This run uses the ASAP7 PDK with modified .lib files. The gates' delay, capacitance and power values were changed, so the results differ from those of the original ASAP7. The other PDK files (.lef, .gds, wire RC) are unchanged.

[config.mk]
export PLATFORM = asap7
export DESIGN_NAME = des_iterative_core_flat
export DESIGN_NICKNAME = d
export VERILOG_FILES = /design/src/rtl/des_iterative_core_if.sv /design/src/rtl/des_iterative_core.sv /design/src/flat_wrapper.sv
export SDC_FILE = /design/constraint.sdc
export NUM_CORES = 1
export LEC_CHECK = 0
export ABC_AREA = 1
export BC_NLDM_LIB_FILES = /design/modified/asap7sc7p5t_AO_RVT_FF_nldm_211120.lib /design/modified/asap7sc7p5t_INVBUF_RVT_FF_nldm_220122.lib /design/modified/asap7sc7p5t_OA_RVT_FF_nldm_211120.lib /design/modified/asap7sc7p5t_SIMPLE_RVT_FF_nldm_211120.lib /design/modified/asap7sc7p5t_SEQ_RVT_FF_nldm_220123.lib
export BUFFER_PORTS_ARGS = -buffer_cell BUFx2_ASAP7_75t_R
export CAP_MARGIN = 5
export CORE_MARGIN = 2
export CORE_UTILIZATION = 35
export CORNER = BC
export CTS_CLUSTER_DIAMETER = 5
export DETAILED_ROUTE_END_ITERATION = 7
export GPL_TIMING_DRIVEN = 0
export SYNTH_ARGS = -nofsm -noshare
export SYNTH_HDL_FRONTEND = slang
export SYNTH_SLANG_ARGS = --single-unit
[constraint.sdc]
# times in ps, capacitances in fF
create_clock -name clk -period 420 [get_ports clk]
set_clock_uncertainty 5 [all_clocks]
set_input_delay 42 -clock clk [delete_from_list [all_inputs] [get_ports clk]]
set_output_delay 42 -clock clk [all_outputs]
set_load 10 [all_outputs]
[src/rtl/des_iterative_core_if.sv]
// Block handshake bundle for des_iterative_core: input offer side, result side, and status.
interface des_iterative_core_if;
    logic        in_valid;
    logic        in_ready;
    logic        decrypt;
    logic [63:0] key;
    logic [63:0] data_in;
    logic        out_valid;
    logic        out_ready;
    logic [63:0] data_out;
    logic        busy;

    modport master (
        output in_valid, decrypt, key, data_in, out_ready,
        input  in_ready, out_valid, data_out, busy
    );

    modport slave (
        input  in_valid, decrypt, key, data_in, out_ready,
        output in_ready, out_valid, data_out, busy
    );
endinterface

[src/rtl/des_iterative_core.sv]
// Iterative DES encrypt/decrypt engine; ROUNDS_PER_CYCLE Feistel rounds per clock,
// key schedule rotated on the fly so no subkey storage is needed.
module des_iterative_core #(
    parameter int unsigned ROUNDS_PER_CYCLE = 1
) (
    input logic clk,
    input logic rst,
    des_iterative_core_if.slave bus
);

    if (!(ROUNDS_PER_CYCLE == 1 || ROUNDS_PER_CYCLE == 2 || ROUNDS_PER_CYCLE == 4 ||
          ROUNDS_PER_CYCLE == 8 || ROUNDS_PER_CYCLE == 16)) begin : gBadRoundsPerCycle
        $error("ROUNDS_PER_CYCLE must be 1, 2, 4, 8 or 16");
    end

    localparam int IP_T [64] = '{58,50,42,34,26,18,10,2, 60,52,44,36,28,20,12,4,
        62,54,46,38,30,22,14,6, 64,56,48,40,32,24,16,8, 57,49,41,33,25,17,9,1,
        59,51,43,35,27,19,11,3, 61,53,45,37,29,21,13,5, 63,55,47,39,31,23,15,7};
    localparam int FP_T [64] = '{40,8,48,16,56,24,64,32, 39,7,47,15,55,23,63,31,
        38,6,46,14,54,22,62,30, 37,5,45,13,53,21,61,29, 36,4,44,12,52,20,60,28,
        35,3,43,11,51,19,59,27, 34,2,42,10,50,18,58,26, 33,1,41,9,49,17,57,25};
    localparam int E_T [48] = '{32,1,2,3,4,5, 4,5,6,7,8,9, 8,9,10,11,12,13,
        12,13,14,15,16,17, 16,17,18,19,20,21, 20,21,22,23,24,25,
        24,25,26,27,28,29, 28,29,30,31,32,1};
    localparam int P_T [32] = '{16,7,20,21,29,12,28,17, 1,15,23,26,5,18,31,10,
        2,8,24,14,32,27,3,9, 19,13,30,6,22,11,4,25};
    localparam int PC1_T [56] = '{57,49,41,33,25,17,9, 1,58,50,42,34,26,18,
        10,2,59,51,43,35,27, 19,11,3,60,52,44,36, 63,55,47,39,31,23,15,
        7,62,54,46,38,30,22, 14,6,61,53,45,37,29, 21,13,5,28,20,12,4};
    localparam int PC2_T [48] = '{14,17,11,24,1,5, 3,28,15,6,21,10,
        23,19,12,4,26,8, 16,7,27,20,13,2, 41,52,31,37,47,55,
        30,40,51,45,33,48, 44,49,39,56,34,53, 46,42,50,36,29,32};
    localparam int SBOX [8][64] = '{
        '{14,4,13,1,2,15,11,8,3,10,6,12,5,9,0,7, 0,15,7,4,14,2,13,1,10,6,12,11,9,5,3,8,
          4,1,14,8,13,6,2,11,15,12,9,7,3,10,5,0, 15,12,8,2,4,9,1,7,5,11,3,14,10,0,6,13},
        '{15,1,8,14,6,11,3,4,9,7,2,13,12,0,5,10, 3,13,4,7,15,2,8,14,12,0,1,10,6,9,11,5,
          0,14,7,11,10,4,13,1,5,8,12,6,9,3,2,15, 13,8,10,1,3,15,4,2,11,6,7,12,0,5,14,9},
        '{10,0,9,14,6,3,15,5,1,13,12,7,11,4,2,8, 13,7,0,9,3,4,6,10,2,8,5,14,12,11,15,1,
          13,6,4,9,8,15,3,0,11,1,2,12,5,10,14,7, 1,10,13,0,6,9,8,7,4,15,14,3,11,5,2,12},
        '{7,13,14,3,0,6,9,10,1,2,8,5,11,12,4,15, 13,8,11,5,6,15,0,3,4,7,2,12,1,10,14,9,
          10,6,9,0,12,11,7,13,15,1,3,14,5,2,8,4, 3,15,0,6,10,1,13,8,9,4,5,11,12,7,2,14},
        '{2,12,4,1,7,10,11,6,8,5,3,15,13,0,14,9, 14,11,2,12,4,7,13,1,5,0,15,10,3,9,8,6,
          4,2,1,11,10,13,7,8,15,9,12,5,6,3,0,14, 11,8,12,7,1,14,2,13,6,15,0,9,10,4,5,3},
        '{12,1,10,15,9,2,6,8,0,13,3,4,14,7,5,11, 10,15,4,2,7,12,9,5,6,1,13,14,0,11,3,8,
          9,14,15,5,2,8,12,3,7,0,4,10,1,13,11,6, 4,3,2,12,9,5,15,10,11,14,1,7,6,0,8,13},
        '{4,11,2,14,15,0,8,13,3,12,9,7,5,10,6,1, 13,0,11,7,4,9,1,10,14,3,5,12,2,15,8,6,
          1,4,11,13,12,3,7,14,10,15,6,8,0,5,9,2, 6,11,13,8,1,4,10,7,9,5,0,15,14,2,3,12},
        '{13,2,8,4,6,15,11,1,10,9,3,14,5,0,12,7, 1,15,13,8,10,3,7,4,12,5,6,11,0,14,9,2,
          7,11,4,1,9,12,14,2,0,6,10,13,15,3,5,8, 2,1,14,7,4,10,8,13,15,12,9,0,3,5,6,11}};

    // Tables use DES numbering: entry n selects bit n counted from the MSB, starting at 1.
    function automatic logic [63:0] ipPerm(input logic [63:0] x);
        logic [63:0] r;
        r = '0;
        for (int unsigned i = 0; i < 64; i++) r[6'(63 - i)] = x[6'(64 - IP_T[6'(i)])];
        return r;
    endfunction

    function automatic logic [63:0] fpPerm(input logic [63:0] x);
        logic [63:0] r;
        r = '0;
        for (int unsigned i = 0; i < 64; i++) r[6'(63 - i)] = x[6'(64 - FP_T[6'(i)])];
        return r;
    endfunction

    function automatic logic [55:0] pc1Perm(input logic [63:0] x);
        logic [55:0] r;
        r = '0;
        for (int unsigned i = 0; i < 56; i++) r[6'(55 - i)] = x[6'(64 - PC1_T[6'(i)])];
        return r;
    endfunction

    function automatic logic [47:0] pc2Perm(input logic [55:0] x);
        logic [47:0] r;
        r = '0;
        for (int unsigned i = 0; i < 48; i++) r[6'(47 - i)] = x[6'(56 - PC2_T[6'(i)])];
        return r;
    endfunction

    function automatic logic [31:0] feistel(input logic [31:0] r, input logic [47:0] k);
        logic [47:0] x;
        logic [31:0] s;
        logic [31:0] p;
        logic [5:0]  six;
        x = '0;
        for (int unsigned i = 0; i < 48; i++) x[6'(47 - i)] = r[5'(32 - E_T[6'(i)])];
        x = x ^ k;
        s = '0;
        for (int unsigned i = 0; i < 8; i++) begin
            six = x[47:42];
            x   = x << 6;
            s   = {s[27:0], 4'(SBOX[3'(i)][{six[5], six[0], six[4:1]}])};
        end
        p = '0;
        for (int unsigned i = 0; i < 32; i++) p[5'(31 - i)] = s[5'(32 - P_T[5'(i)])];
        return p;
    endfunction

    function automatic logic [27:0] rotl(input logic [27:0] x, input logic two);
        return two ? {x[25:0], x[27:26]} : {x[26:0], x[27]};
    endfunction

    function automatic logic [27:0] rotr(input logic [27:0] x, input logic two);
        return two ? {x[1:0], x[27:2]} : {x[0], x[27:1]};
    endfunction

    typedef enum logic [1:0] {IDLE, RUN, DONE} stateT;

    stateT       state;
    logic [31:0] lReg, rReg, lNext, rNext, rPrev;
    logic [27:0] cReg, dReg, cNext, dNext;
    logic [4:0]  roundCnt, roundIdx;
    logic [47:0] subkey;
    logic        modeDec, oneStep;
    logic        inReadyQ, outValidQ, busyQ;
    logic [63:0] dataOutQ;

    // Decrypt rotates right before PC2 (by 0 on round 1), so round 1 sees C16 == C0.
    always_comb begin
        lNext    = lReg;
        rNext    = rReg;
        cNext    = cReg;
        dNext    = dReg;
        roundIdx = '0;
        subkey   = '0;
        rPrev    = '0;
        oneStep  = 1'b0;
        for (int unsigned j = 0; j < ROUNDS_PER_CYCLE; j++) begin
            roundIdx = roundCnt + 5'(j) + 5'd1;
            if (!modeDec) begin
                oneStep = (roundIdx == 5'd1) || (roundIdx == 5'd2) ||
                          (roundIdx == 5'd9) || (roundIdx == 5'd16);
                cNext = rotl(cNext, !oneStep);
                dNext = rotl(dNext, !oneStep);
            end else if (roundIdx != 5'd1) begin
                oneStep = (roundIdx == 5'd2) || (roundIdx == 5'd9) || (roundIdx == 5'd16);
                cNext = rotr(cNext, !oneStep);
                dNext = rotr(dNext, !oneStep);
            end
            subkey = pc2Perm({cNext, dNext});
            rPrev  = rNext;
            rNext  = lNext ^ feistel(rNext, subkey);
            lNext  = rPrev;
        end
    end

    always_ff @(posedge clk or posedge rst) begin
        if (rst) begin
            state     <= IDLE;
            lReg      <= '0;
            rReg      <= '0;
            cReg      <= '0;
            dReg      <= '0;
            roundCnt  <= '0;
            modeDec   <= 1'b0;
            dataOutQ  <= '0;
            inReadyQ  <= 1'b1;
            outValidQ <= 1'b0;
            busyQ     <= 1'b0;
        end else begin
            case (state)
                IDLE: if (bus.in_valid) begin
                    {lReg, rReg} <= ipPerm(bus.data_in);
                    {cReg, dReg} <= pc1Perm(bus.key);
                    modeDec      <= bus.decrypt;
                    roundCnt     <= '0;
                    state        <= RUN;
                    inReadyQ     <= 1'b0;
                    busyQ        <= 1'b1;
                end
                RUN: begin
                    lReg     <= lNext;
                    rReg     <= rNext;
                    cReg     <= cNext;
                    dReg     <= dNext;
                    roundCnt <= roundCnt + 5'(ROUNDS_PER_CYCLE);
                    if (roundCnt + 5'(ROUNDS_PER_CYCLE) == 5'd16) begin
                        dataOutQ  <= fpPerm({rNext, lNext});
                        state     <= DONE;
                        outValidQ <= 1'b1;
                    end
                end
                DONE: if (bus.out_ready) begin
                    state     <= IDLE;
                    outValidQ <= 1'b0;
                    inReadyQ  <= 1'b1;
                    busyQ     <= 1'b0;
                end
                default: state <= IDLE;
            endcase
        end
    end

    assign bus.in_ready  = inReadyQ;
    assign bus.out_valid = outValidQ;
    assign bus.busy      = busyQ;
    assign bus.data_out  = dataOutQ;

endmodule

[src/flat_wrapper.sv]
// flat-port wrapper written by rule: the top's interface ports become plain ports
module des_iterative_core_flat 
#(
    parameter int unsigned ROUNDS_PER_CYCLE = 1
)
  (clk, rst, bus_in_valid, bus_decrypt, bus_key, bus_data_in, bus_out_ready, bus_in_ready, bus_out_valid, bus_data_out, bus_busy);
  des_iterative_core_if bus_i ();
  input logic clk;
  input logic rst;
  input wire logic [$bits(bus_i.in_valid)-1:0] bus_in_valid;
  input wire logic [$bits(bus_i.decrypt)-1:0] bus_decrypt;
  input wire logic [$bits(bus_i.key)-1:0] bus_key;
  input wire logic [$bits(bus_i.data_in)-1:0] bus_data_in;
  input wire logic [$bits(bus_i.out_ready)-1:0] bus_out_ready;
  output wire logic [$bits(bus_i.in_ready)-1:0] bus_in_ready;
  output wire logic [$bits(bus_i.out_valid)-1:0] bus_out_valid;
  output wire logic [$bits(bus_i.data_out)-1:0] bus_data_out;
  output wire logic [$bits(bus_i.busy)-1:0] bus_busy;
  assign bus_i.in_valid = bus_in_valid;
  assign bus_i.decrypt = bus_decrypt;
  assign bus_i.key = bus_key;
  assign bus_i.data_in = bus_data_in;
  assign bus_i.out_ready = bus_out_ready;
  assign bus_in_ready = bus_i.in_ready;
  assign bus_out_valid = bus_i.out_valid;
  assign bus_data_out = bus_i.data_out;
  assign bus_busy = bus_i.busy;
  des_iterative_core #(.ROUNDS_PER_CYCLE(ROUNDS_PER_CYCLE)) u_core (.clk(clk), .rst(rst), .bus(bus_i));
endmodule
[asap7_excerpts/config.mk]
# From asap7/config.mk (excerpt)
# A value set with ?= is a default, which the design's own settings replace.
export DONT_USE_CELLS          = *x1p*_ASAP7* *xp*_ASAP7*
export DONT_USE_CELLS          += SDF* ICG*
export IO_PLACER_H             ?= M4
export IO_PLACER_V             ?= M5
export MIN_ROUTING_LAYER       ?= M2
export MIN_CLK_ROUTING_LAYER   ?= M4
export MAX_ROUTING_LAYER       ?= M7
[asap7_excerpts/tech.lef]
# From asap7/lef/asap7_tech_1x_201209.lef (excerpt)
LAYER M2
  TYPE ROUTING ;
  DIRECTION HORIZONTAL ;
  WIDTH 0.018 ;
  PITCH 0.045 0.036 ;
END M2
LAYER M3
  TYPE ROUTING ;
  DIRECTION VERTICAL ;
  PITCH 0.036 ;
  WIDTH 0.018 ;
END M3
LAYER M4
  TYPE ROUTING ;
  DIRECTION HORIZONTAL ;
  PITCH 0.048 ;
  WIDTH 0.024 ;
END M4
LAYER M5
  TYPE ROUTING ;
  DIRECTION VERTICAL ;
  PITCH 0.048 ;
  WIDTH 0.024 ;
END M5
LAYER M6
  TYPE ROUTING ;
  DIRECTION HORIZONTAL ;
  PITCH 0.064 ;
  WIDTH 0.032 ;
END M6
LAYER M7
  TYPE ROUTING ;
  DIRECTION VERTICAL ;
  PITCH 0.064 ;
  WIDTH 0.032 ;
  TYPE ROUTING ;
  DIRECTION VERTICAL ;
END M7
# From asap7/lef/asap7sc7p5t_28_R_1x_220121a.lef (excerpt)
SITE asap7sc7p5t
  CLASS CORE ;
  SIZE 0.054 BY 0.270 ;
END asap7sc7p5t
[asap7_excerpts/setRC.tcl]
# From asap7/setRC.tcl (excerpt)
# Resistance in kohm and capacitance in fF, per um of wire. Final timing uses extracted values instead.
set_layer_rc -layer M2 -resistance 4.62311E-02 -capacitance 1.84542E-01
set_layer_rc -layer M3 -resistance 3.63251E-02 -capacitance 1.53955E-01
set_layer_rc -layer M4 -resistance 2.03083E-02 -capacitance 1.89434E-01
set_layer_rc -layer M5 -resistance 1.93005E-02 -capacitance 1.71593E-01
set_layer_rc -layer M6 -resistance 1.18619E-02 -capacitance 1.76146E-01
set_layer_rc -layer M7 -resistance 1.25311E-02 -capacitance 1.47030E-01
set_wire_rc -signal -resistance 3.23151E-02 -capacitance 1.73323E-01
set_wire_rc -clock -resistance 5.13971E-02 -capacitance 1.44549E-01
[asap7_excerpts/modified/cells.lib]
/* Modified .lib (not the original ASAP7 values) */
/* An excerpt, not the whole library; the values are the modified ones that the flow read. It holds,
   for a selection of cell families, the type with the most total area after synthesis of the first
   run. It also covers part of the worst setup path after layout of the first run. Delay tables are
   given for some arcs of that path, cut to the rows and columns near its slews and loads. The other
   tables are samples, cut to their first index points. All files have the units and conditions of
   the first. Other cells, attributes and tables are omitted. */
/* /design/modified/asap7sc7p5t_AO_RVT_FF_nldm_211120.lib (modified) */
library (asap7sc7p5t_AO_RVT_FF_nldm_211120) {
  delay_model : table_lookup;
  capacitive_load_unit (1,ff);
  leakage_power_unit : "1pW";
  time_unit : "1ps";
  voltage_unit : "1V";
  input_threshold_pct_fall : 50;
  input_threshold_pct_rise : 50;
  nom_voltage : 0.77;
  output_threshold_pct_fall : 50;
  output_threshold_pct_rise : 50;
  slew_lower_threshold_pct_fall : 10;
  slew_lower_threshold_pct_rise : 10;
  slew_upper_threshold_pct_fall : 90;
  slew_upper_threshold_pct_rise : 90;
  lu_table_template (delay_template_7x7_x1) {
    variable_1 : input_net_transition;
    variable_2 : total_output_net_capacitance;
  }
  cell (AO21x1_ASAP7_75t_R) {
    area : 0.08748;
    leakage_power () {
      value : 74.6337;
    }
    pin (Y) {
      direction : output;
      function : "(A1 * A2) + (B)";
    }
    pin (A1) {
      direction : input;
      capacitance : 0.595208;
    }
    pin (A2) {
      direction : input;
      capacitance : 0.608806;
    }
    pin (B) {
      direction : input;
      capacitance : 0.609084;
    }
  }
  cell (AOI21x1_ASAP7_75t_R) {
    area : 0.11664;
    pin (Y) {
      direction : output;
      function : "(!A1 * !B) + (!A2 * !B)";
      timing () {
        related_pin : "A1";
        timing_sense : negative_unate;
        timing_type : combinational;
        cell_rise (delay_template_7x7_x1) {
          index_1 ("10, 20");
          index_2 ("2.88, 5.76");
          values ( \
            "10.4216, 15.9959", \
            "12.0966, 17.7335" \
          );
        }
      }
    }
    pin (A1) {
      direction : input;
      capacitance : 1.1902;
    }
    pin (A2) {
      direction : input;
      capacitance : 1.04618;
    }
    pin (B) {
      direction : input;
      capacitance : 1.19196;
    }
  }
}
/* /design/modified/asap7sc7p5t_INVBUF_RVT_FF_nldm_220122.lib (modified) */
library (asap7sc7p5t_INVBUF_RVT_FF_nldm_211120) {
  lu_table_template (delay_template_7x7_x1) {
    variable_1 : input_net_transition;
    variable_2 : total_output_net_capacitance;
  }
  cell (BUFx12f_ASAP7_75t_R) {
    area : 0.26244;
    pin (Y) {
      direction : output;
      function : "A";
      timing () {
        related_pin : "A";
        timing_sense : positive_unate;
        timing_type : combinational;
        cell_fall (delay_template_7x7_x1) {
          index_1 ("10, 20");
          index_2 ("5.76, 11.52, 23.04");
          values ( \
            "11.638, 13.1065, 15.5733", \
            "14.1663, 15.6462, 18.1276" \
          );
        }
      }
    }
    pin (A) {
      direction : input;
      capacitance : 2.57573;
    }
  }
  cell (BUFx2_ASAP7_75t_R) {
    area : 0.0729;
    leakage_power () {
      value : 106.984;
    }
    pin (Y) {
      direction : output;
      function : "A";
    }
    pin (A) {
      direction : input;
      capacitance : 0.571272;
    }
  }
  cell (INVx1_ASAP7_75t_R) {
    area : 0.04374;
    leakage_power () {
      value : 26.093;
    }
    pin (Y) {
      direction : output;
      function : "!A";
    }
    pin (A) {
      direction : input;
      capacitance : 0.683716;
    }
  }
  cell (INVx4_ASAP7_75t_R) {
    area : 0.08748;
    pin (Y) {
      direction : output;
      function : "!A";
      timing () {
        related_pin : "A";
        timing_sense : negative_unate;
        timing_type : combinational;
        cell_fall (delay_template_7x7_x1) {
          index_1 ("10, 20, 40");
          index_2 ("5.76, 11.52");
          values ( \
            "5.16821, 7.45166", \
            "6.56329, 9.42473", \
            "8.39738, 12.2161" \
          );
        }
      }
    }
    pin (A) {
      direction : input;
      capacitance : 2.5933;
    }
  }
}
/* /design/modified/asap7sc7p5t_OA_RVT_FF_nldm_211120.lib (modified) */
library (asap7sc7p5t_OA_RVT_FF_nldm_211120) {
  lu_table_template (delay_template_7x7_x1) {
    variable_1 : input_net_transition;
    variable_2 : total_output_net_capacitance;
  }
  power_lut_template (power_template_7x7_x1) {
    variable_1 : input_transition_time;
    variable_2 : total_output_net_capacitance;
  }
  cell (OAI21x1_ASAP7_75t_R) {
    area : 0.11664;
    leakage_power () {
      value : 97.0691;
    }
    pin (Y) {
      direction : output;
      function : "(!A1 * !A2) + (!B)";
      timing () {
        related_pin : "A1";
        timing_sense : negative_unate;
        timing_type : combinational;
        cell_fall (delay_template_7x7_x1) {
          index_1 ("10, 20, 40");
          index_2 ("1.44, 2.88");
          values ( \
            "5.16809, 7.07055", \
            "5.97817, 8.1464", \
            "7.19044, 9.73255" \
          );
        }
      }
      internal_power () {
        related_pin : "B";
        when : "(!A1 * A2)";
        rise_power (power_template_7x7_x1) {
          index_1 ("5, 10, 20");
          index_2 ("0.72, 1.44");
          values ( \
            "0.497647, 0.50727", \
            "0.486119, 0.491925", \
            "0.486257, 0.490663" \
          );
        }
      }
    }
    pin (A1) {
      direction : input;
      capacitance : 1.62337;
    }
    pin (A2) {
      direction : input;
      capacitance : 1.41339;
    }
    pin (B) {
      direction : input;
      capacitance : 1.80635;
    }
  }
}
/* /design/modified/asap7sc7p5t_SIMPLE_RVT_FF_nldm_211120.lib (modified) */
library (asap7sc7p5t_SIMPLE_RVT_FF_nldm_250407) {
  lu_table_template (delay_template_7x7) {
    variable_1 : input_net_transition;
    variable_2 : total_output_net_capacitance;
  }
  power_lut_template (power_template_7x7) {
    variable_1 : input_transition_time;
    variable_2 : total_output_net_capacitance;
  }
  cell (AND2x2_ASAP7_75t_R) {
    area : 0.08748;
    cell_leakage_power : 64.8865;
    leakage_power () {
      value : 64.8865;
    }
    pin (Y) {
      direction : output;
      function : "(A * B)";
      timing () {
        related_pin : "A";
        timing_sense : positive_unate;
        timing_type : combinational;
        cell_rise (delay_template_7x7) {
          index_1 ("5, 10");
          index_2 ("1.44, 2.88, 5.76");
          values ( \
            "13.9268, 16.3115, 20.4251", \
            "14.8564, 17.2388, 21.347" \
          );
        }
      }
    }
    pin (A) {
      direction : input;
      capacitance : 0.672977;
    }
    pin (B) {
      direction : input;
      capacitance : 0.686643;
    }
  }
  cell (NAND2x1_ASAP7_75t_R) {
    area : 0.08748;
    cell_leakage_power : 104.423;
    leakage_power () {
      value : 104.423;
    }
    pin (Y) {
      direction : output;
      function : "(!A) + (!B)";
      timing () {
        related_pin : "B";
        timing_sense : negative_unate;
        timing_type : combinational;
        cell_fall (delay_template_7x7) {
          index_1 ("5, 10, 20, 40");
          index_2 ("0.72, 1.44, 2.88, 5.76, 11.52");
          values ( \
            "2.99698, 3.89969, 5.64441, 9.08659, 15.9265", \
            "3.66661, 4.74764, 6.52918, 9.97979, 16.8413", \
            "4.44062, 5.87562, 8.15604, 11.7854, 18.65", \
            "5.31817, 7.24396, 10.2604, 14.9675, 22.2998" \
          );
        }
      }
      internal_power () {
        related_pin : "B";
        rise_power (power_template_7x7) {
          index_1 ("5, 10, 20");
          index_2 ("0.72, 1.44");
          values ( \
            "0.383308, 0.41908", \
            "0.3496, 0.380635", \
            "0.337683, 0.356249" \
          );
        }
      }
    }
    pin (A) {
      direction : input;
      capacitance : 0.981872;
    }
    pin (B) {
      direction : input;
      capacitance : 0.9833;
    }
  }
  cell (NOR2x1_ASAP7_75t_R) {
    area : 0.08748;
    cell_leakage_power : 49.084;
    leakage_power () {
      value : 49.084;
    }
    pin (Y) {
      direction : output;
      function : "(!A * !B)";
    }
    pin (A) {
      direction : input;
      capacitance : 1.20928;
    }
    pin (B) {
      direction : input;
      capacitance : 1.22565;
    }
  }
  cell (NOR2x2_ASAP7_75t_R) {
    area : 0.1458;
    pin (Y) {
      direction : output;
      function : "(!A * !B)";
      timing () {
        related_pin : "B";
        timing_sense : negative_unate;
        timing_type : combinational;
        cell_fall (delay_template_7x7) {
          index_1 ("20, 40");
          index_2 ("2.88, 5.76");
          values ( \
            "10.6288, 14.4871", \
            "13.4781, 18.5223" \
          );
        }
      }
    }
    pin (A) {
      direction : input;
      capacitance : 2.34022;
    }
    pin (B) {
      direction : input;
      capacitance : 2.4715;
    }
  }
  cell (OR3x1_ASAP7_75t_R) {
    area : 0.08748;
    cell_leakage_power : 106.298;
    leakage_power () {
      value : 106.298;
    }
    pin (Y) {
      direction : output;
      function : "(A) + (B) + (C)";
      timing () {
        related_pin : "A";
        timing_sense : positive_unate;
        timing_type : combinational;
        cell_rise (delay_template_7x7) {
          index_1 ("5, 10, 20");
          index_2 ("0.72, 1.44");
          values ( \
            "9.3864, 11.3421", \
            "10.7087, 12.6669", \
            "12.5148, 14.5012" \
          );
        }
      }
    }
    pin (A) {
      direction : input;
      capacitance : 0.666769;
    }
    pin (B) {
      direction : input;
      capacitance : 0.625451;
    }
    pin (C) {
      direction : input;
      capacitance : 0.659193;
    }
  }
  cell (TIEHIx1_ASAP7_75t_R) {
    area : 0.04374;
    cell_leakage_power : 1.11565;
    leakage_power () {
      value : 1.11565;
    }
    pin (H) {
      direction : output;
      function : "1";
    }
  }
  cell (XOR2x2_ASAP7_75t_R) {
    area : 0.16038;
    cell_leakage_power : 176.646;
    leakage_power () {
      value : 176.646;
    }
    pin (Y) {
      direction : output;
      function : "(A * !B) + (!A * B)";
      timing () {
        related_pin : "A";
        timing_sense : non_unate;
        timing_type : combinational;
        cell_rise (delay_template_7x7) {
          index_1 ("5, 10, 20");
          index_2 ("1.44, 2.88");
          values ( \
            "17.8379, 19.8343", \
            "18.971, 20.9705", \
            "20.9416, 22.9428" \
          );
        }
      }
    }
    pin (A) {
      direction : input;
      capacitance : 1.03566;
    }
    pin (B) {
      direction : input;
      capacitance : 1.12501;
    }
  }
}
/* /design/modified/asap7sc7p5t_SEQ_RVT_FF_nldm_220123.lib (modified) */
library (asap7sc7p5t_SEQ_RVT_FF_nldm_220123) {
  lu_table_template (delay_template_7x7) {
    variable_1 : input_net_transition;
    variable_2 : total_output_net_capacitance;
  }
  power_lut_template (passive_power_template_7x1) {
    variable_1 : input_transition_time;
  }
  cell (DFFASRHQNx1_ASAP7_75t_R) {
    area : 0.37908;
    leakage_power () {
      value : 224.992;
    }
    pin (QN) {
      direction : output;
      function : "IQN";
      timing () {
        related_pin : "CLK";
        timing_sense : non_unate;
        timing_type : rising_edge;
        cell_rise (delay_template_7x7) {
          index_1 ("20, 40, 80");
          index_2 ("5.76, 11.52, 23.04");
          values ( \
            "40.3475, 51.3983, 71.9794", \
            "42.979, 54.0253, 74.6192", \
            "46.4232, 57.4755, 78.0255" \
          );
        }
      }
    }
    pin (CLK) {
      direction : input;
      capacitance : 0.508184;
      internal_power () {
        when : "(!D * !RESETN * !SETN * !QN)";
        rise_power (passive_power_template_7x1) {
          index_1 ("5, 10");
          values ( \
            "0.317775, 0.313177" \
          );
        }
      }
    }
    pin (D) {
      direction : input;
      capacitance : 0.629663;
    }
    pin (RESETN) {
      direction : input;
      capacitance : 0.810938;
    }
    pin (SETN) {
      direction : input;
      capacitance : 1.1761;
    }
    ff (IQN,IQNN) {
      clear : "!SETN";
      clocked_on : "CLK";
      next_state : "!D";
      preset : "!RESETN";
    }
  }
}
# results with the modified .lib
# [Word-level counts from Yosys, hierarchy flattened]
# Memories as Yosys holds them, arrays and structs flattened.
# Cells that the tools add are included.
[classes] addsub=1 magnitude_cmp=4 eq_ne=11 mux=32 bitwise=6 n_reduce_logical=16
[ops] operator="$mux 28" n=5
[ops] operator="$pmux 32 s2" n=2
[ops] operator="$mux 32" n=2
[ops] operator="$pmux 28 s2" n=1
[ops] operator="$mux 4" n=8
[ops] operator="$xor 32x32->32" n=1
[ops] operator="$ge 7x7->1 const B" n=4
[ops] operator="$not 6->7" n=4
[ops] operator="$xor 24x24->24" n=1
[ops] operator="$reduce_and 3->1" n=4
[ops] operator="$pmux 5 s2" n=1
[ops] operator="$mux 2" n=3
[ops] operator="$pmux 1 s2" n=3
[ops] operator="$pmux 2 s3" n=1
[ops] operator="$reduce_and 2->1" n=3
[ops] operator="$reduce_bool 2->1" n=3
[ops] operator="$add 5x1->5 const B" n=1
[ops] operator="$eq 5x1->1 const B" n=1
[ops] operator="$eq 5x2->1 const B" n=1
[ops] operator="$eq 5x4->1 const B" n=1
[ops] operator="$eq 5x5->1 const B" n=1
[ops] operator="$logic_or 1x1->1" n=5
[ops] operator="$mux 1" n=5
[ops] operator="$mux 5" n=1
[ops] operator="7 further kinds" n=8
[word_totals] reg_bits=135 rom_bits=8192 in_bits=133 out_inout_bits=67 elab_cells=85 n_memories=4
[memory_table] name="(name not given)" depth=64 width=32 rd=1 rd_ports_with_merged_regs=0 write_ports=0 line="des_iterative_core.sv:92" text="s = {s[27:0], 4'(SBOX[3'(i)][{six[5], six[0], six[4:1]}])};"
[memory_table] name="(name not given)" depth=64 width=32 rd=1 rd_ports_with_merged_regs=0 write_ports=0 line="des_iterative_core.sv:92"
[memory_table] name="(name not given)" depth=64 width=32 rd=1 rd_ports_with_merged_regs=0 write_ports=0 line="des_iterative_core.sv:92"
[memory_table] name="(name not given)" depth=64 width=32 rd=1 rd_ports_with_merged_regs=0 write_ports=0 line="des_iterative_core.sv:92"

# [Depth between registers and ports, before layout]
# Gate-level depths: netlist of the first run.
[depth] ltp_word=14 ltp_mapped=26

# [Worst setup path after synthesis of the first run]
# No wires, ideal clock.
[synth_timing] kind="reg-to-reg" startpoint="register u_core.roundCnt[2]" endpoint="register u_core.rReg[17] (netlist: u_core.lNext[17])" setup_time_ps=9.9 t_arrival_ps=205.0 slack_ps=200.2 stages_incl_launch_ff=19 n_path_buf=1 period_less_slack_ps=219.8 cell_sequence="DFFASRHQNx1 -> INVx1 -> NAND2x1 -> OAI21x1 -> NAND3x2 -> INVx3 -> BUFx3 -> AO21x1 -> AO21x1 -> OAI21x1 -> INVx1 -> NAND2x1 -> NAND2x1 -> XOR2x1 -> NAND2x1 -> NAND2x1 -> NAND2x1 -> NAND2x1 -> OAI21x1"
[synth_between] elab_chain_cells=14 elab_cells_between_ends=23 classes_between="add/sub: 1; order compare: 1; eq/ne: 5; mux: 7; bitwise: 3; reduce/logical: 5; memory: 1"
[synth_rtl] element="start: declaration" line="des_iterative_core.sv:112" text="logic [4:0] roundCnt, roundIdx;"
[synth_rtl] element="start signal: assignment" line="des_iterative_core.sv:176" text="roundCnt <= roundCnt + 5'(ROUNDS_PER_CYCLE);"
[synth_rtl] element="$add 5x1->5 (*)" line="des_iterative_core.sv:129" text="roundIdx = roundCnt + 5'(j) + 5'd1;"
[synth_rtl] element="$eq 5x2->1 (tied with other cells)" line="des_iterative_core.sv:131, des_iterative_core.sv:136"
[synth_rtl] element="$logic_or 1x1->1 (on tied branches) (2 in a row)" line="des_iterative_core.sv:136, des_iterative_core.sv:131"
[synth_rtl] element="$mux 28 / $logic_or 1x1->1 (equally long branches)" line="des_iterative_core.sv:104, des_iterative_core.sv:132"
[synth_rtl] element="$mux 28 (on tied branches)" line="des_iterative_core.sv:135, des_iterative_core.sv:100"
[synth_rtl] element="$mux 28 (*)" line="des_iterative_core.sv:130" text="if (!modeDec) begin"
[synth_rtl] element="$xor 24x24->24 (*)" line="des_iterative_core.sv:87" text="x = x ^ k;"
[synth_rtl] element="$not 6->7 (implied by the code) (*)" line="des_iterative_core.sv:92"
[synth_rtl] element="$mem_v2 64x32 / $ge 7x7->1 (equally long branches)"
[synth_rtl] element="$mux 4 (implied by the code) (*) (2 in a row)" line="des_iterative_core.sv:92"
[synth_rtl] element="$xor 32x32->32 (*)" line="des_iterative_core.sv:142" text="rNext = lNext ^ feistel(rNext, subkey);"
[synth_rtl] element="$pmux 32 s2 (*)" line="des_iterative_core.sv:161" text="case (state)"
[synth_rtl] element="end signal: assignment" line="des_iterative_core.sv:163" text="{lReg, rReg} <= ipPerm(bus.data_in);"
[synth_rtl] element="end signal: assignment" line="des_iterative_core.sv:173" text="rReg <= rNext;"
[synth_rtl] element="end: declaration" line="des_iterative_core.sv:110" text="logic [31:0] lReg, rReg, lNext, rNext, rPrev;"
# Every way passes the cells marked *; elsewhere a longest branch is shown, timed or not. The select of a mux whose other input is x is not followed.
# A chain may end at the register's enable or synchronous reset.

# [Worst setup path in the final report of the first run]
[layout_timing] startpoint="register u_core.roundCnt[2]" endpoint="register u_core.rReg[20] (netlist: u_core.lNext[20])"
# The elaborated chain is that of the path after synthesis.

# [Cells and area after synthesis of the first run, for the excerpt's cell types]
[synth_cell_usage] lib_cell="DFFASRHQNx1" n=105 area_um2=39.803
[synth_cell_usage] lib_cell="NAND2x1" n=350 area_um2=30.618
[synth_cell_usage] lib_cell="OAI21x1" n=70 area_um2=8.165
[synth_cell_usage] lib_cell="INVx1" n=161 area_um2=7.042
[synth_cell_usage] lib_cell="AO21x1" n=75 area_um2=6.561
[synth_cell_usage] lib_cell="BUFx2" n=79 area_um2=5.759
[synth_cell_usage] lib_cell="AOI21x1" n=29 area_um2=3.383
[synth_cell_usage] lib_cell="AND2x2" n=15 area_um2=1.312
[synth_cell_usage] lib_cell="XOR2x2" n=7 area_um2=1.123
[synth_cell_usage] lib_cell="NOR2x1" n=9 area_um2=0.787
[synth_cell_usage] lib_cell="BUFx12f" n=1 area_um2=0.262
[synth_cell_usage] lib_cell="INVx4" n=2 area_um2=0.175
[synth_cell_usage] lib_cell="OR3x1" n=2 area_um2=0.175
[synth_cell_usage] lib_cell="NOR2x2" n=1 area_um2=0.146
[synth_cell_usage] lib_cell="TIEHIx1" n=1 area_um2=0.044
[synth_cell_usage] lib_cell="other types (20)" n=273 area_um2=37.689
[synth_cell_usage] lib_cell="all cells" n=1180 area_um2=143.044

# [Slew, load and delay along the final worst setup path of the first run]
# Extracted parasitics: loads include the wires, and delays are computed at the effective capacitance, not at the whole load.
[layout_launch] kind="reg-to-reg" launch_clock_arrival_ps=45.2
[layout_path_arcs] lib_cell="DFFASRHQNx1" pins="CLK->QN" edges="rise->rise" wire_delay_in_ps=0.0 input_transition_ps=21.2 load_cap_fF=6.83 cell_delay_ps=42.2 out_arrival_ps=87.4
[layout_path_arcs] lib_cell="NOR2x2" pins="B->Y" edges="rise->fall" wire_delay_in_ps=0.9 input_transition_ps=34.5 load_cap_fF=3.62 cell_delay_ps=13.8 out_arrival_ps=102.0
[layout_path_arcs] lib_cell="NAND3x2" pins="B->Y" edges="fall->rise" wire_delay_in_ps=0.2 input_transition_ps=16.4 load_cap_fF=11.88 cell_delay_ps=15.6 out_arrival_ps=117.8
[layout_path_arcs] lib_cell="NAND3x2" pins="A->Y" edges="rise->fall" wire_delay_in_ps=0.8 input_transition_ps=29.2 load_cap_fF=8.70 cell_delay_ps=10.5 out_arrival_ps=129.1
[layout_path_arcs] lib_cell="NAND2x2" pins="B->Y" edges="fall->rise" wire_delay_in_ps=1.8 input_transition_ps=19.0 load_cap_fF=6.89 cell_delay_ps=10.8 out_arrival_ps=141.7
[layout_path_arcs] lib_cell="INVx4" pins="A->Y" edges="rise->fall" wire_delay_in_ps=0.3 input_transition_ps=15.5 load_cap_fF=9.67 cell_delay_ps=6.7 out_arrival_ps=148.8
[layout_path_arcs] lib_cell="BUFx12f" pins="A->Y" edges="fall->fall" wire_delay_in_ps=2.1 input_transition_ps=13.2 load_cap_fF=16.92 cell_delay_ps=13.7 out_arrival_ps=164.5
[layout_path_arcs] lib_cell="NAND2x2" pins="B->Y" edges="fall->rise" wire_delay_in_ps=3.1 input_transition_ps=14.8 load_cap_fF=3.29 cell_delay_ps=7.0 out_arrival_ps=174.6
[layout_path_arcs] lib_cell="NAND3x1" pins="B->Y" edges="rise->fall" wire_delay_in_ps=0.2 input_transition_ps=10.0 load_cap_fF=5.40 cell_delay_ps=9.1 out_arrival_ps=184.0
[layout_path_arcs] lib_cell="NAND2x1" pins="B->Y" edges="fall->rise" wire_delay_in_ps=1.9 input_transition_ps=20.0 load_cap_fF=4.09 cell_delay_ps=11.9 out_arrival_ps=197.8
[layout_path_arcs] lib_cell="NAND2x1" pins="B->Y" edges="rise->fall" wire_delay_in_ps=0.3 input_transition_ps=18.6 load_cap_fF=2.07 cell_delay_ps=6.6 out_arrival_ps=204.7
[layout_path_arcs] lib_cell="NAND2x2" pins="B->Y" edges="fall->rise" wire_delay_in_ps=0.2 input_transition_ps=9.0 load_cap_fF=10.18 cell_delay_ps=11.0 out_arrival_ps=215.9
[layout_path_arcs] lib_cell="NAND2x1" pins="B->Y" edges="rise->fall" wire_delay_in_ps=0.7 input_transition_ps=22.2 load_cap_fF=4.79 cell_delay_ps=10.6 out_arrival_ps=227.3
[layout_path_arcs] lib_cell="NAND2x1" pins="B->Y" edges="fall->rise" wire_delay_in_ps=0.3 input_transition_ps=16.4 load_cap_fF=1.00 cell_delay_ps=6.0 out_arrival_ps=233.6
[layout_path_arcs] lib_cell="NAND2x1" pins="A->Y" edges="rise->fall" wire_delay_in_ps=0.0 input_transition_ps=7.7 load_cap_fF=3.76 cell_delay_ps=7.0 out_arrival_ps=240.7
[layout_path_arcs] lib_cell="AOI21x1" pins="A1->Y" edges="fall->rise" wire_delay_in_ps=0.5 input_transition_ps=12.5 load_cap_fF=3.53 cell_delay_ps=12.0 out_arrival_ps=253.2
[layout_path_arcs] lib_cell="OAI21x1" pins="A1->Y" edges="rise->fall" wire_delay_in_ps=0.3 input_transition_ps=21.1 load_cap_fF=2.77 cell_delay_ps=7.9 out_arrival_ps=261.4
[layout_path_arcs] lib_cell="NAND2x1" pins="B->Y" edges="fall->rise" wire_delay_in_ps=0.4 input_transition_ps=11.3 load_cap_fF=1.07 cell_delay_ps=5.4 out_arrival_ps=267.2
[layout_path_arcs] lib_cell="NAND2x1" pins="B->Y" edges="rise->fall" wire_delay_in_ps=0.1 input_transition_ps=7.2 load_cap_fF=1.40 cell_delay_ps=4.2 out_arrival_ps=271.4
[layout_path_arcs] lib_cell="NAND3x1" pins="A->Y" edges="fall->rise" wire_delay_in_ps=0.1 input_transition_ps=6.0 load_cap_fF=1.12 cell_delay_ps=5.1 out_arrival_ps=276.6
[layout_path_arcs] lib_cell="NAND2x1" pins="B->Y" edges="rise->fall" wire_delay_in_ps=0.1 input_transition_ps=13.2 load_cap_fF=1.21 cell_delay_ps=4.7 out_arrival_ps=281.4
[layout_path_arcs] lib_cell="NAND2x1" pins="B->Y" edges="fall->rise" wire_delay_in_ps=0.1 input_transition_ps=5.9 load_cap_fF=0.86 cell_delay_ps=4.1 out_arrival_ps=285.5
[layout_path_end] t_arrival_ps=285.6 t_required_ps=450.4 slack_ps=164.8

# results with the modified .lib
==> impl_metrics.env, run 1 <==
export IMPL_cts_path_max_buffers=2
export IMPL_hold_violations=0
export IMPL_place_congestion=0.589
export IMPL_m2_length_mm=1.41
export IMPL_grt_pass1_vias=9874
export IMPL_grt_max_degree=43
export IMPL_seq_area_frac_synth_pct=27.8
export IMPL_synth_top_area_share_pct=27.8
export IMPL_rows=74
export IMPL_post_dp_hpwl_mm=3.02
export IMPL_cp_start_kind="register"
export IMPL_final_common_cell="NAND2x1"
export IMPL_hold_path_class="in2reg"
export IMPL_drive_gt1_share_pct=20.2
export IMPL_fin_tns_setup_ps=0
export IMPL_hold_slack_ps=2.95
export IMPL_yosysUniqueCellTypes=35
export IMPL_dieArea_um2=586
export IMPL_synth_compound_area_share_pct=20.3
export IMPL_ant_nets=0
export IMPL_io_pins=200
export IMPL_antenna_cells=0
export IMPL_post_cts_setup_buffers=0
export IMPL_critPathCaptureType="register"
export IMPL_synth_avg_cell_area_um2=0.121
export IMPL_clk_latency_ps=45
export IMPL_setup_violations=0
export IMPL_setup_ws_ps=165
export IMPL_core_um2=402
export IMPL_portBuffers=67
export IMPL_die_h_um=24.2
export IMPL_cts_root_buf="BUFx4"
export IMPL_cts_resized=0
export IMPL_synth_area_um2=143
export IMPL_tritoncts="done"
export IMPL_period_share_pct=60.8
export IMPL_htreeDepth=3
export IMPL_synth_adder_area_share_pct=0
export IMPL_grt_overflow_total=0
export IMPL_ys_warn_count=1
export IMPL_start_util_pct=35.5
export IMPL_final_cell_mix="NAND2x1 (350), INVx1 (160), BUFx2 (146)"
export IMPL_synth_xor_area_share_pct=0.907
export IMPL_slowest_stage="DFFASRHQNx1"
export IMPL_cts_sinks=105
export IMPL_drt_total_wl_mm=3.85
export IMPL_synth_area_leaders="DFFASRHQNx1 (28%), NAND2x1 (21%), NAND3x1 (14%), OAI21x1 (5.7%), INVx1 (4.9%)"
export IMPL_die_w_um=24.2
export IMPL_post_place_ws_ps=172
export IMPL_viasPerCell=7.00
export IMPL_async_reset_ff_share_pct=100
export IMPL_cts_made_buffers=9
export IMPL_drc_errors=0
export IMPL_wire_per_inst_um=2.48
export IMPL_grt_setup_unrepaired="false"
export IMPL_slowest_delay_ps=42
export IMPL_drv_cap=0
export IMPL_synthSimpleGateAreaFrac_pct=40.2
export IMPL_synth_comb_area_leader="simple AND/OR/NAND/NOR gates"
export IMPL_synth_flop_cell="DFFASRHQNx1"
export IMPL_slew_headroom_pct=66.0
export IMPL_vias=10876
export IMPL_path_cells="NOR2x2 > NAND3x2 > NAND3x2 > NAND2x2 > INVx4 > BUFx12f > NAND2x2 > NAND3x1 > NAND2x1 > NAND2x1 > NAND2x2 > NAND2x1 > NAND2x1 > NAND2x1 > AOI21x1 > OAI21x1 > NAND2x1 > NAND2x1 > NAND3x1 > NAND2x1 > NAND2x1"
export IMPL_yosys_area_top_type="DFFASRHQNx1"
export IMPL_areaGrowthSynthToFinish_pct=12.7
export IMPL_crit_path_frequent_cell="NAND2x1"
export IMPL_postSynthRegisterBits=105
export IMPL_finalNetCount=1535
export IMPL_dr_wl_m4_um=373
export IMPL_outcome="completed"
export IMPL_crit_type="reg2reg"
export IMPL_crit_arrival_ps=286
export IMPL_cts_hold_buf=0
export IMPL_period_needed_ps=255
export IMPL_grt_usage_pct=7.83
export IMPL_crit_required_ps=450
export IMPL_path_clk_slew_ps=21
export IMPL_slew_viol_final=0
export IMPL_syn_inst=1180
export IMPL_drt_initial_drc_count=190
export IMPL_m3_length_mm=1.92
export IMPL_grt_pass1_wl_mm=5.73
export IMPL_dr_pass1_iters=6
export IMPL_path_max_fanout=10
export IMPL_max_freq_mhz=3920
export IMPL_worst_pin_slew_ps=109
[critical path: cells and delay by family, from the launching register on]
kind,cells,cell delay (ps)
and+or+nand+nor,17,143
DFF,1,42
AOI/OAI and AO/OA,2,20
buffers and inverters,2,20
[worst paths after layout]
| check | cells past startpoint | from | to | slack [ps] |
|---|---|---|---|---|
| max | 21 | u_core.roundCnt[2] | u_core.lNext[20] | 165 |
| min | 2 | bus_data_in[5] | u_core.lNext[23] | 3 |
| max reg2reg | 21 | u_core.roundCnt[2] | u_core.lNext[20] | 165 |
| min reg2reg | 1 | u_core.bus.data_out[63] | u_core.bus.data_out[63] | 21 |
| max in group asynchronous | 3 | rst | u_core.dReg[6] | 344 |
| min in group asynchronous | 2 | rst | u_core.lReg[18] | 5 |
[sequential cells by signal (all words and copies together), names as in the netlist]
register	count
u_core.roundCnt	5
u_core.lNext	25
u_core.bus.in_ready	1
u_core.lReg	16
u_core.modeDec	1
u_core.bus.busy	1
u_core.bus.out_valid	1
u_core.dReg	28
u_core.bus.data_out	25
u_core.state	2
[cells by family after synthesis]
kind of cell              after synthesis
AOI/OAI and AO/OA                     268
xor gates and xnor gates                8
buffers and inverters                 265
DFF                                   105
other                                   2
and+or+nand+nor                       532
[cell usage after synthesis (all sizes together), types with 11 or more instances]
| library cell | number |
|---|---|
| BUF | 92 |
| DFFASRHQN | 105 |
| NAND2 | 377 |
| AOI21 | 29 |
| AND2 | 15 |
| NAND3 | 124 |
| OA21 | 41 |
| OAI22 | 11 |
| INV | 173 |
| OAI21 | 70 |
| AO32 | 31 |
| AO21 | 76 |
[per-layer routing]
layer	part of all wire, %	global-route usage [%]
M2	37	17.3
M3	50	16.3
M4	9.7	2.20
M5	3.8	2.13
M6	0.026	0
M7	0	0
[layout make-up]
class,count,area (um2)
inverter,173,7.87
sequential,105,39.8
clock inverter,4,0.685
timing repair buffer,69,5.53
buffer,92,7.45
multi-input combinational,808,87.8
fill,2049,241
tie,144,6.30
clock buffer,11,1.47
tap,148,4.32
[through the flow]
stage          instances  area, um2  utilization (%)
2_1_floorplan       1322        149                -
3_3_place_gp        1537        158             39.4
3_5_place_dp        1539        159             39.5
4_1_cts             1554        161             40.1
5_1_grt             1554        161             40.1
6_report            1554        161             40.1
Power of run 1 is not shown: default switching activity piles up to over one toggle a cycle in this logic, so the estimate is an artifact.
==> run 2, diff against run 1 <==
--- a/config.mk
+++ b/config.mk
@@ -5,7 +5,7 @@
 export SDC_FILE = /design/constraint.sdc
 export NUM_CORES = 1
 export LEC_CHECK = 0
-export ABC_AREA = 1
+export ABC_AREA = 0
 export BC_NLDM_LIB_FILES = /design/modified/asap7sc7p5t_AO_RVT_FF_nldm_211120.lib /design/modified/asap7sc7p5t_INVBUF_RVT_FF_nldm_220122.lib /design/modified/asap7sc7p5t_OA_RVT_FF_nldm_211120.lib /design/modified/asap7sc7p5t_SIMPLE_RVT_FF_nldm_211120.lib /design/modified/asap7sc7p5t_SEQ_RVT_FF_nldm_220123.lib
 export BUFFER_PORTS_ARGS = -buffer_cell BUFx2_ASAP7_75t_R
 export CAP_MARGIN = 5
==> constraint.sdc (replaced) <==
# times in ps, capacitances in fF
create_clock -name clk -period 240 [get_ports clk]
set_clock_uncertainty 5 [all_clocks]
set_input_delay 24 -clock clk [delete_from_list [all_inputs] [get_ports clk]]
set_output_delay 24 -clock clk [all_outputs]
set_load 10 [all_outputs]
# results with the modified .lib
==> run 2 against run 1 <==
  * The run now ends with setup timing unresolved
  * Final cell count is 6.0% higher
  * Non-clock buffer count is 171 higher
  * Sequential cell count stayed put
  * Global-route usage is 1.7 points higher
  * Sequential share of layout area is 2.4 points lower
  * Worst hold slack worse by 2.0 ps
  * Synthesized area is 1.6% higher
==> impl_metrics.env, run 2 <==
export IMPL_ant_nets=0
export IMPL_highest_layer="M7"
export IMPL_synth_top_area_share_pct=27.4
export IMPL_seq_area_frac_synth_pct=27.4
export IMPL_fillers=2144
export IMPL_path_max_fanout=10
export IMPL_drt_total_wl_mm=4.82
export IMPL_crit_arrival_ps=333
export IMPL_dr_pass1_iters=4
export IMPL_path_cells="OR4x1 > BUFx6f > OR2x6 > BUFx12f > BUFx12f > AND3x4 > OA211x2 > OR4x2 > BUFx6f > BUFx12f > AO32x1 > AO222x2 > OR4x1 > NAND3x1"
export IMPL_grt_overflow_total=0
export IMPL_syn_inst=1159
export IMPL_period_needed_ps=304
export IMPL_place_inst=1516
export IMPL_cts_root_buf="BUFx4"
export IMPL_fin_area_um2=179
export IMPL_outcome="finished with violations"
export IMPL_slew_viol_final=0
export IMPL_final_cell_mix="BUFx2 (208), DFFASRHQNx1 (105), TIEHIx1 (105)"
export IMPL_largest_reg_flops=28
export IMPL_yosys_area_top_type="DFFASRHQNx1"
export IMPL_postSynthRegisterBits=105
export IMPL_period_share_pct=127
export IMPL_cts_sinks=105
export IMPL_cts_path_max_buffers=2
export IMPL_cp_start_kind="register"
export IMPL_largest_register="u_core.dReg"
export IMPL_placed_area_um2=163
export IMPL_fin_cells=1647
export IMPL_drive_gt1_share_pct=43.2
export IMPL_clk_latency_ps=46
export IMPL_place_congestion=0.624
export IMPL_drv_cap=0
export IMPL_post_dp_hpwl_mm=3.56
export IMPL_rows=74
export IMPL_io_pins=200
export IMPL_finalNetCount=1627
export IMPL_setup_ws_ps=-63.6
export IMPL_hold_path_class="in2async"
export IMPL_path_clk_slew_ps=22
export IMPL_post_place_ws_ps=-82.7
export IMPL_viasPerCell=8.13
export IMPL_crit_path_frequent_cell="BUFx12f"
export IMPL_cts_made_buffers=9
export IMPL_grt_usage_pct=9.48
export IMPL_tritoncts="done"
export IMPL_grt_max_degree=60
export IMPL_dieArea_um2=594
export IMPL_setup_violations=16
export IMPL_start_util_pct=35.8
export IMPL_vias=13387
export IMPL_ys_warn_count=1
export IMPL_synth_area_leaders="DFFASRHQNx1 (27%), BUFx2 (7.0%), AO21x1 (5.2%), OA211x2 (4.8%), AND3x1 (4.6%)"
export IMPL_crit_required_ps=270
export IMPL_slowest_delay_ps=34
export IMPL_drc_errors=0
export IMPL_synth_flop_cell="DFFASRHQNx1"
export IMPL_portBuffers=66
export IMPL_htreeDepth=3
export IMPL_die_w_um=24.4
export IMPL_yosysUniqueCellTypes=43
export IMPL_core_um2=406
export IMPL_violations="setup timing"
export IMPL_yosysMostFrequentCell="BUFx2"
export IMPL_die_h_um=24.4
export IMPL_crit_family="simple AND/OR/NAND/NOR gates"
export IMPL_critPathCaptureType="register"
export IMPL_areaGrowthSynthToFinish_pct=22.8
export IMPL_wire_per_inst_um=2.93
export IMPL_final_util_pct=44.0
export IMPL_hold_violations=0
export IMPL_synth_commonest_cells="BUFx2 (140), DFFASRHQNx1 (105), INVx1 (87)"
export IMPL_synth_avg_cell_area_um2=0.125
export IMPL_worst_pin_slew_ps=158
export IMPL_async_reset_ff_share_pct=100
export IMPL_m3_length_mm=2.34
export IMPL_final_common_cell="BUFx2"
export IMPL_drt_initial_drc_count=358
export IMPL_grt_pass1_wl_mm=6.97
export IMPL_slowest_stage="DFFASRHQNx1"
export IMPL_synth_area_um2=145
export IMPL_crit_type="reg2reg"
export IMPL_grt_setup_unrepaired="true"
export IMPL_slew_headroom_pct=50.7
export IMPL_max_freq_mhz=3290
export IMPL_m2_length_mm=1.69
export IMPL_worst_path_buf_inv=5
export IMPL_grt_pass1_vias=11460
export IMPL_dr_wl_m4_um=610
export IMPL_antenna_cells=0
run 2: changes by cell type after synthesis, moves of 61 or more:
| cell | before | now |
|---|---|---|
| NAND2x1 | 350 | 53 |
| NAND3x1 | 122 | 5 |
| INVx1 | 161 | 87 |
| AND3x1 | 4 | 77 |
| BUFx2 | 79 | 140 |
run 2: layout make-up:
type | count | area, um2 | share of cell area (%)
buffer | 139 | 13.3 | 7.46
clock buffer | 14 | 1.66 | 0.931
clock inverter | 2 | 0.190 | 0.106
inverter | 87 | 3.82 | 2.14
multi-input combinational | 815 | 92.1 | 51.6
sequential | 105 | 39.8 | 22.3
tap | 148 | 4.32 | 2.42
tie | 144 | 6.30 | 3.53
timing repair buffer | 193 | 17.0 | 9.54
run 2: tightest hold or removal path, stage by stage:
cell	delay, ps
BUFx2	9
BUFx2	10
INVx2	21
run 2: cell families (layout without fill, tap and decap cells):
family / Yosys count / after routing / share of synthesized area [%]
and+or+nand+nor: 352 / 352 / 23.1
buffers and inverters: 238 / 435 / 10.7
xor gates and xnor gates: 35 / 36 / 3.87
DFF: 105 / 105 / 27.4
other: 2 / 144 / 0.0602
adders and majority gates: 2 / 2 / 0.181
AOI/OAI and AO/OA: 425 / 425 / 34.6
run 2: what timing repair did:
item | in CTS | in global routing
hold endpoints to repair | 32 | 2
endpoints found under the setup margin | 25 | 18
resized for setup | 67 | 45
gates cloned | 5 | 0
hold buffers | 45 | 2
pin swaps | 33 | 37
setup buffers | 49 | 26
run 2: worst paths after layout:
| kind | slack, ps | start | cells after the start | end |
|---|---|---|---|---|
| setup / recovery | -64 | u_core.roundCnt[0] | 14 | u_core.lNext[0] |
| hold / removal | 1 | rst | 3 | u_core.bus.data_out[39] |
| setup reg to reg | -64 | u_core.roundCnt[0] | 14 | u_core.lNext[0] |
| hold reg to reg | 21 | u_core.bus.data_out[31] | 1 | u_core.bus.data_out[31] |
| max in group asynchronous | 137 | rst | 4 | u_core.bus.in_ready |
| min in group clk | 2 | bus_key[2] | 4 | u_core.dReg[19] |
run 2: through the flow:
| step | hold WS (ps) | setup TNS [ps] |
|---|---|---|
| after CTS | 0.0457 | -941 |
| after global placement | 20.6 | -1237 |
| after global routing | 0.0532 | -920 |
| after floorplan | 19.8 | -771 |
| after detailed placement | 20.8 | -1215 |
| final | 0.978 | -879 |
run 2: per-layer routing:
layer  track usage (%)  vias to the layer above
M3                19.1                     1068
M6                   0                        4
M5                2.48                        6
M1                   -                     4716
M7                   0                        -
M2                21.2                     7450
M4                3.41                      143
Power of run 2 is left out for the same reason.
==> run 3, diff against run 2 <==
--- a/config.mk
+++ b/config.mk
@@ -15,6 +15,7 @@
 export CTS_CLUSTER_DIAMETER = 5
 export DETAILED_ROUTE_END_ITERATION = 7
 export GPL_TIMING_DRIVEN = 0
+export SETUP_SLACK_MARGIN = 15.0
 export SYNTH_ARGS = -nofsm -noshare
 export SYNTH_HDL_FRONTEND = slang
 export SYNTH_SLANG_ARGS = --single-unit
# results with the modified .lib
==> run 3 against run 2 <==
  * The run still ends with setup timing unresolved
  * Via count down 0.87%
  * Critical path depth rose by 3
  * Register-to-register slack got worse by 9 ps
  * Global-route usage hardly changed
  * Final cell count stayed put
  * Sequential cell count is the same
  * Worst setup slack got worse by 8.7 ps
  * Die area stayed put
  * Sequential share of layout area rose by 0.17 points
  * Critical endpoint is now u_core.lNext[10]
  * Largest cell class unchanged
==> impl_metrics.env, run 3 (same netlist as run 2, synthesis figures left out) <==
export IMPL_worst_path_stages=17
export IMPL_hold_slack_ps=0.646
export IMPL_largest_reg_flops=28
export IMPL_crit_required_ps=271
export IMPL_dr_wl_m4_um=617
export IMPL_cp_start_kind="register"
export IMPL_violations="setup timing"
export IMPL_grt_pass1_vias=11452
export IMPL_cts_made_buffers=9
export IMPL_outcome="finished with violations"
export IMPL_portBuffers=66
export IMPL_crit_path_frequent_cell="BUFx6f"
export IMPL_cts_path_max_buffers=2
export IMPL_htreeDepth=3
export IMPL_reg2regPathDepth=17
export IMPL_slowest_stage="DFFASRHQNx1"
export IMPL_wire_per_inst_um=2.91
export IMPL_crit_type="reg2reg"
export IMPL_finalNetCount=1627
export IMPL_max_freq_mhz=3200
export IMPL_final_cell_mix="BUFx2 (210), DFFASRHQNx1 (105), TIEHIx1 (105)"
export IMPL_place_congestion=0.624
export IMPL_grt_max_degree=60
export IMPL_final_util_pct=43.7
export IMPL_largest_register="u_core.dReg"
export IMPL_post_place_ws_ps=-82.7
export IMPL_rows=74
export IMPL_tritoncts="done"
export IMPL_setup_violations=16
export IMPL_crit_family="simple AND/OR/NAND/NOR gates"
export IMPL_final_common_cell="BUFx2"
export IMPL_drc_errors=0
export IMPL_fillers=2146
export IMPL_hold_path_class="in2async"
export IMPL_critPathCaptureType="register"
export IMPL_period_needed_ps=312
export IMPL_fin_tns_setup_ps=-1017
export IMPL_slowest_delay_ps=30
export IMPL_cts_root_buf="BUFx4"
export IMPL_m2_length_mm=1.69
export IMPL_post_dp_hpwl_mm=3.56
export IMPL_path_clk_slew_ps=22
export IMPL_drt_initial_drc_count=336
export IMPL_viasPerCell=8.06
export IMPL_grt_setup_unrepaired="true"
export IMPL_m3_length_mm=2.34
export IMPL_slew_headroom_pct=50.6
export IMPL_drv_cap=0
export IMPL_grt_pass1_wl_mm=6.96
export IMPL_antenna_cells=0
export IMPL_worst_path_buf_inv=6
export IMPL_cts_sinks=105
export IMPL_period_share_pct=130
export IMPL_regToRegStartpoint="u_core.roundCnt[2]"
export IMPL_core_um2=406
export IMPL_path_max_fanout=6
export IMPL_path_cells="BUFx6f > OR4x1 > BUFx6f > OR2x6 > BUFx12f > BUFx12f > AO32x1 > OA21x2 > OR4x1 > BUFx3 > BUFx6f > OA211x2 > AO221x1 > OR5x1 > OA21x2 > XNOR2x1 > AO32x1"
export IMPL_cp_startpoint="u_core.roundCnt[2]"
export IMPL_vias=13270
export IMPL_drive_gt1_share_pct=42.9
export IMPL_worst_pin_slew_ps=158
export IMPL_clk_latency_ps=46
export IMPL_die_w_um=24.4
export IMPL_dr_pass1_iters=4
export IMPL_start_util_pct=35.8
export IMPL_crit_arrival_ps=344
export IMPL_ant_nets=0
export IMPL_grt_overflow_total=0
export IMPL_setup_ws_ps=-72.3
export IMPL_io_pins=200
export IMPL_areaGrowthSynthToFinish_pct=21.9
export IMPL_hold_violations=0
export IMPL_drt_total_wl_mm=4.80
export IMPL_slew_viol_final=0
export IMPL_grt_usage_pct=9.47
export IMPL_die_h_um=24.4
export IMPL_dieArea_um2=594
[run 3: changes by cell type in the layout (fill, tap and decap cells not counted), moves of 2 or more]
cell     before  now
BUFx3        67   72
BUFx6f       43   38
AO32x1       29   33
AO32x2        5    1
BUFx12f       8    4
AND3x2        8   11
AND3x4        7    5
BUFx2       208  210
BUFx4f        9   11
[run 3: layout make-up]
cell class	count	area, um2	area share, %
sequential	105	39.8	22.5
clock buffer	14	1.66	0.938
tie	144	6.30	3.55
timing repair buffer	181	15.2	8.58
multi-input combinational	815	91.7	51.8
tap	148	4.32	2.44
clock inverter	2	0.190	0.107
inverter	87	3.83	2.16
buffer	151	14.2	8.00
[run 3: worst min-delay path, cell delays in order]
cell	delay, ps
BUFx2	9
BUFx2	10
INVx2	21
[run 3: what timing repair did]
| item | 4_1_cts | 5_1_grt |
|---|---|---|
| cloned | 3 | 1 |
| hold buffers | 45 | 2 |
| hold endpoints to repair | 32 | 2 |
| pin swaps | 25 | 22 |
| setup buffers | 46 | 18 |
| gates resized for setup | 63 | 22 |
| setup endpoints to repair | 34 | 25 |
[run 3: routing by layer]
metal	up-vias	part of all wire (%)	GRT usage [%]
M3	1032	49	19.3
M4	129	13	3.47
M6	0	0.15	0
M7	-	0	0
M1	4716	-	-
M5	4	3.1	2.25
M2	7389	35	21.0
[run 3: per-stage QoR]
stage / instances / area, um2
3_3_place_gp: 1515 / 162
4_1_cts: 1626 / 175
6_report: 1647 / 177
5_1_grt: 1647 / 177
3_5_place_dp: 1516 / 163
2_1_floorplan: 1301 / 153
[run 3: final timing paths]
kind,endpoint,slack [ps]
setup / recovery,u_core.lNext[10],-72
hold / removal,u_core.bus.data_out[39],0.6
setup reg to reg,u_core.lNext[10],-72
hold reg to reg,u_core.bus.data_out[31],21
max in group asynchronous,u_core.bus.in_ready,136
min in group clk,u_core.lReg[21],2
Power of run 3 is left out for the same reason.
